## src/rtl/ctrl_deslocamento_pkg.sv

```systemverilog
// Shared types and helpers for the shift-job controller.
package ctrl_deslocamento_pkg;

  typedef enum logic [1:0] {
    IDLE  = 2'd0,
    SHIFT = 2'd1,
    RESP  = 2'd2
  } state_e;

  // Default widths; the job descriptor below is sized from these.
  localparam int DEF_BITS_DATA  = 4;
  localparam int DEF_BITS_SHIFT = 1;
  localparam int DEF_BITS_AMT   = 3;

  // Largest shift the shared shifter performs in one cycle.
  function automatic int step_max(input int bits_shift);
    return (1 << bits_shift) - 1;
  endfunction

  // One job as presented by a requester.
  typedef struct packed {
    logic signed [DEF_BITS_DATA-1:0] data;
    logic        [DEF_BITS_AMT-1:0]  amt;
  } req_t;

endpackage

```

## src/rtl/passo_deslocamento.sv

```systemverilog
// Accumulator register for the shift datapath: load a new operand,
// arithmetic-shift right by one step, or hold.
module passo_deslocamento
  import ctrl_deslocamento_pkg::*;
#(
  parameter int BITS_DATA  = DEF_BITS_DATA,
  parameter int BITS_SHIFT = DEF_BITS_SHIFT
) (
  input  logic                         clk,
  input  logic                         reset,
  input  logic                         load,
  input  logic                         shift_en,
  input  logic signed [BITS_DATA-1:0]  load_data,
  input  logic        [BITS_SHIFT-1:0] step,
  output logic signed [BITS_DATA-1:0]  acc
);

  logic signed [BITS_DATA-1:0] acc_reg;
  logic signed [BITS_DATA-1:0] acc_next;

  // Load has priority over shift; the two are never requested together.
  always_comb begin
    acc_next = acc_reg;
    if (load) begin
      acc_next = load_data;
    end else if (shift_en) begin
      acc_next = acc_reg >>> step;
    end
  end

  // Accumulator register, cleared by reset.
  always_ff @(posedge clk or posedge reset) begin
    if (reset) begin
      acc_reg <= '0;
    end else begin
      acc_reg <= acc_next;
    end
  end

  assign acc = acc_reg;

endmodule

```

## src/rtl/ctrl_deslocamento.sv

```systemverilog
// Two-requester controller for the shared arithmetic right shifter.
// Round-robin arbitration, multi-cycle stepping, valid/ready response.
module ctrl_deslocamento
  import ctrl_deslocamento_pkg::*;
#(
  parameter int BITS_DATA  = DEF_BITS_DATA,
  parameter int BITS_SHIFT = DEF_BITS_SHIFT,
  parameter int BITS_AMT   = DEF_BITS_AMT
) (
  input  logic                         clk,
  input  logic                         reset,
  input  logic [1:0]                   req_valid,
  output logic [1:0]                   req_ready,
  input  logic [1:0][BITS_DATA-1:0]    req_data,
  input  logic [1:0][BITS_AMT-1:0]     req_amt,
  output logic                         rsp_valid,
  input  logic                         rsp_ready,
  output logic                         rsp_id,
  output logic        [BITS_DATA-1:0]  rsp_data,
  output logic                         busy
);

  localparam int                  STEP_MAX     = step_max(BITS_SHIFT);
  localparam logic [BITS_AMT-1:0] STEP_MAX_AMT = BITS_AMT'(STEP_MAX);

  state_e                state_reg, state_next;
  logic                  prio_reg, prio_next;
  logic                  rsp_id_reg, rsp_id_next;
  logic [BITS_AMT-1:0]   remaining_reg, remaining_next;
  logic [BITS_DATA-1:0]  last_reg, last_next;

  logic                  any_valid;
  logic                  win;
  logic [BITS_AMT-1:0]   step_amt;
  logic [BITS_SHIFT-1:0] step;
  logic                  acc_load;
  logic                  acc_shift;
  logic signed [BITS_DATA-1:0] acc;

  // Arbiter: a lone requester wins; on a tie the prioritised one wins.
  always_comb begin
    any_valid = |req_valid;
    win       = 1'b0;
    if (req_valid == 2'b11) begin
      win = prio_reg;
    end else if (req_valid[1]) begin
      win = 1'b1;
    end
  end

  // Step size for this cycle: whatever is left, capped at the shifter's reach.
  always_comb begin
    step_amt = (remaining_reg > STEP_MAX_AMT) ? STEP_MAX_AMT : remaining_reg;
    step     = step_amt[BITS_SHIFT-1:0];
  end

  // Only the winner sees ready, and only while idle.
  genvar gi;
  generate
    for (gi = 0; gi < 2; gi++) begin : g_ready
      assign req_ready[gi] = (state_reg == IDLE) && any_valid && (win == 1'(gi));
    end
  endgenerate

  // Next-state and control decode.
  always_comb begin
    state_next     = state_reg;
    prio_next      = prio_reg;
    rsp_id_next    = rsp_id_reg;
    remaining_next = remaining_reg;
    last_next      = last_reg;
    acc_load       = 1'b0;
    acc_shift      = 1'b0;
    rsp_valid      = 1'b0;
    case (state_reg)
      IDLE: begin
        if (any_valid) begin
          acc_load       = 1'b1;
          remaining_next = req_amt[win];
          rsp_id_next    = win;
          prio_next      = ~win;
          state_next     = (req_amt[win] == '0) ? RESP : SHIFT;
        end
      end
      SHIFT: begin
        acc_shift      = 1'b1;
        remaining_next = remaining_reg - step_amt;
        if (remaining_next == '0) begin
          state_next = RESP;
        end
      end
      RESP: begin
        rsp_valid = 1'b1;
        if (rsp_ready) begin
          // Keep the delivered result visible after leaving RESP.
          last_next  = acc;
          state_next = IDLE;
        end
      end
      default: begin
        state_next = IDLE;
      end
    endcase
  end

  // Controller state registers.
  always_ff @(posedge clk or posedge reset) begin
    if (reset) begin
      state_reg     <= IDLE;
      prio_reg      <= 1'b0;
      rsp_id_reg    <= 1'b0;
      remaining_reg <= '0;
      last_reg      <= '0;
    end else begin
      state_reg     <= state_next;
      prio_reg      <= prio_next;
      rsp_id_reg    <= rsp_id_next;
      remaining_reg <= remaining_next;
      last_reg      <= last_next;
    end
  end

  passo_deslocamento #(
    .BITS_DATA  (BITS_DATA),
    .BITS_SHIFT (BITS_SHIFT)
  ) u_passo (
    .clk       (clk),
    .reset     (reset),
    .load      (acc_load),
    .shift_en  (acc_shift),
    .load_data (req_data[win]),
    .step      (step),
    .acc       (acc)
  );

  assign rsp_id   = rsp_id_reg;
  assign rsp_data = (state_reg == RESP) ? acc : last_reg;
  assign busy     = (state_reg != IDLE);

endmodule
```

## config.mk

```make
export PLATFORM = ihp-sg13g2
export DESIGN_NAME = ctrl_deslocamento
export DESIGN_NICKNAME = d
export VERILOG_FILES = /design/src/rtl/ctrl_deslocamento_pkg.sv /design/src/rtl/passo_deslocamento.sv /design/src/rtl/ctrl_deslocamento.sv
export SDC_FILE = /design/constraint.sdc
export NUM_CORES = 1
export LEC_CHECK = 0
export BUFFER_PORTS_ARGS = -buffer_cell sg13g2_buf_2
export CORE_AREA = 24 24 87 90
export DETAILED_ROUTE_END_ITERATION = 6
export DIE_AREA = 0 0 111 114
export GPL_TIMING_DRIVEN = 0
export SYNTH_ARGS = -nofsm -noshare
export SYNTH_HDL_FRONTEND = slang
export SYNTH_SLANG_ARGS = --single-unit
```

## constraint.sdc

```tcl
create_clock -name clk -period 1.1 [get_ports clk]
set_clock_uncertainty 0.1 [all_clocks]
set_input_delay 0.22 -clock clk [delete_from_list [all_inputs] [get_ports clk]]
set_output_delay 0.22 -clock clk [all_outputs]
set_load 0.1 [all_outputs]
```

==> flow_summary.toml <==
[floorplanning]
die_area_mm2 = 0.0127
die_w_um = 111
tapcell.inserted = 0
core.rowCount = 16
ios = 28
die_y_um = 114
core_mm2 = 0.00380
start_util_pct = 39.8

[power_and_ir_drop]
pwr-share-seq_pct = 37.5
p_clk_share_pct = 7.7
p_total_mw = 3.25
pwr-share-comb_pct = 54.8
internal_power_mw = 1.98
p_leak_nw = 118
p_sw_mw = 1.27
cellPowerDensity_mw_per_mm2 = 1520
ir_drop_uv = 9180
switching_share_pct = 39.0

[clock_network]
hold_buffers = 0
cts_sinks = 15
clk_path_buf_depth = 2
root_buffer = "buf_2"
cts_buffers = 5
htree_levels = 2
clk_pin_slew_ns = 0.05
clock_latency_ns = 0.19
cts_tree = "built"

[placed_design]
gp_congestion = 0.518
place_hpwl_mm = 2.70
dpl_worst_slack_ns = -0.0799
io_buffers = 27

[timing]
max_freq_ghz = 0.813
slew_headroom_pct = 89.7
hold_viol_final = 0
fin_ws_ns = -0.130
rsz0062_at_grt = "yes"
drv_fanout = 0
timing.final.max_slew_violations = 0
fin_crit_ns = 1.23
final.period_utilization_pct = 112
worstMarginPinSlew_ns = 0.257
setup_viol = 7

[yosys]
yosysSeqAreaShare_pct = 48.6
synth_cell_types = 21
netlist_area_mm2 = 0.00151
syn_nets = 113
synth_warnings = 1
synth_top_area_share_pct = 48.6
ys_ff_latch = 15
syn_inst = 94
synth_area_leader_cell = "dfrbpq_1"
synth_area_leaders = "dfrbpq_1 49%, o21ai_1 9.6%, mux2_1 6.0%"
syn_area_per_cell_um2 = 16.1

[worst_setup_path]
crit_fanout = 8
endpoint_kind = "primary output"
rr_startpoint = "state_reg[1]"
critPathTopFamily = "buffers and inverters"
worst_setup_path_start_kind = "flip-flop"
required_ns = 0.78
critPathMaxStageDelay_ns = 0.20
cp-startpoint = "state_reg[0]"
path_class = "reg -> out"
worstPathArrival_ns = 0.91
r2r_end = "u_passo.acc[1]"
path_cells = "nand2b_2 > buf_8 > inv_8 > mux2_2 > buf_16"
critical_path.n_buffers_inverters = 3
cp_slowest_cell = "dfrbpq_2"
r2r_cells = 6
rrSetupSlack_ns = 0.03

[flow_run]
cap_violations = 0

[drt]
drtAntennaViolNets = 0
wl_metal3_mm = 1.61
wl_metal2_mm = 2.00
drt_wl_total_mm = 3.70
first_pass_iters = 4
drtIter0Drc = 34
vias = 828
viasPerCell = 5.87
wl_metal4_um = 78
route.detailed.drc = 0
wl_per_cell_um = 26.2

[layout]
layout_commonest_cell = "buf_2"
layout-drive-gt1-share_pct = 36.2
layout_common_cells = "27 x buf_2, 16 x o21ai_1, 13 x dfrbpq_1"
diodes = 0
fin_nets = 159
syn_to_final_growth_pct = 41.6

[outcome]
failed_checks = "setup timing"
status = "finished with violations"

[hold_path]
worstHoldEndpoint = "u_passo.acc[2]"
whs_path_depth = 3
hold_start = "req_data[2]"
holdCritPathClass = "in -> reg"

[grt]
overflow = 0
groute.usage.overall_pct = 4.24
grt_pass1_vias = 874
grt_max_degree = 9
grt_pass1_wl_mm = 5.64
antenna_found_initial = 0
worst max-delay path by stage:
stage	to	slack [ns]	depth (start not counted)
after global placement	req_ready[1]	-0.08	4
final	rsp_data[3]	-0.13	5
after CTS	req_ready[1]	-0.14	4
after detailed placement	req_ready[1]	-0.08	4
after global routing	rsp_data[0]	-0.21	6
after floorplan	u_passo.acc[0]	-0.42	5
kinds of logic (layout without fill, tap and decap cells):
| family | count (synthesis) | after routing | share of synthesized area [%] |
|---|---|---|---|
| compound gates | 32 | 32 | 21.6 |
| flops | 15 | 15 | 48.6 |
| buf+inv | 13 | 60 | 6.00 |
| simple gates | 29 | 29 | 17.9 |
| mux | 5 | 5 | 6.00 |
metrics by stage:
| stage | instance area (um2) | setup TNS, ns | utilization (%) | cells | hold WS [ns] |
|---|---|---|---|---|---|
| floorplan | 1540 | -3.80 | - | 94 | 0.162 |
| global placement | 1780 | -0.215 | 46.9 | 121 | 0.172 |
| detailed placement | 1800 | -0.309 | 47.3 | 123 | 0.176 |
| CTS | 2030 | -0.874 | 53.5 | 138 | 0.142 |
| global route | 2140 | -1.38 | 56.3 | 141 | 0.122 |
| finish | 2140 | -0.648 | 56.3 | 141 | 0.145 |
power by group through the flow:
stage	registers, mW	clock network [mW]	logic (mW)
2_1_floorplan	1.25	0	1.06
5_1_grt	1.24	0.286	1.90
3_3_place_gp	1.22	0	1.35
3_5_place_dp	1.23	0	1.37
4_1_cts	1.21	0.258	1.61
6_report	1.22	0.252	1.78
synth_stat cells (all sizes together):
cell,number
o21ai,16
or2,1
a21oi,3
nand2,10
mux2,5
and2,2
inv,11
nor2,1
nand2b,4
a21o,5
a22oi,7
a221oi,1
buf,2
nor3,8
dfrbpq,15
nor2b,3
routing by layer:
layer	track usage, %	part of all wire, %
Metal5	0	0
Metal4	0	2.1
Metal3	6.88	44
Metal2	10.6	54
timing repair:
item,4_1_cts,5_1_grt
gates resized for setup,15,11
endpoints found under the setup margin,8,14
setup buffers,7,4
pin swaps,4,3
tightest hold or removal path: stages:
cell and delay, ns:
buf_2 0.06, a22oi_1 0.06, a22oi_1 0.06
area by class of cell:
class	instances	area [um2]
Fill cell	229	1660
Sequential cell	15	738
Multi-Input combinational cell	66	697
Timing Repair Buffer	39	530
Inverter	11	74.4
Clock buffer	7	59.9
Buffer	2	38.1
Clock inverter	1	5.44
Power figures use the tool's default switching activity.
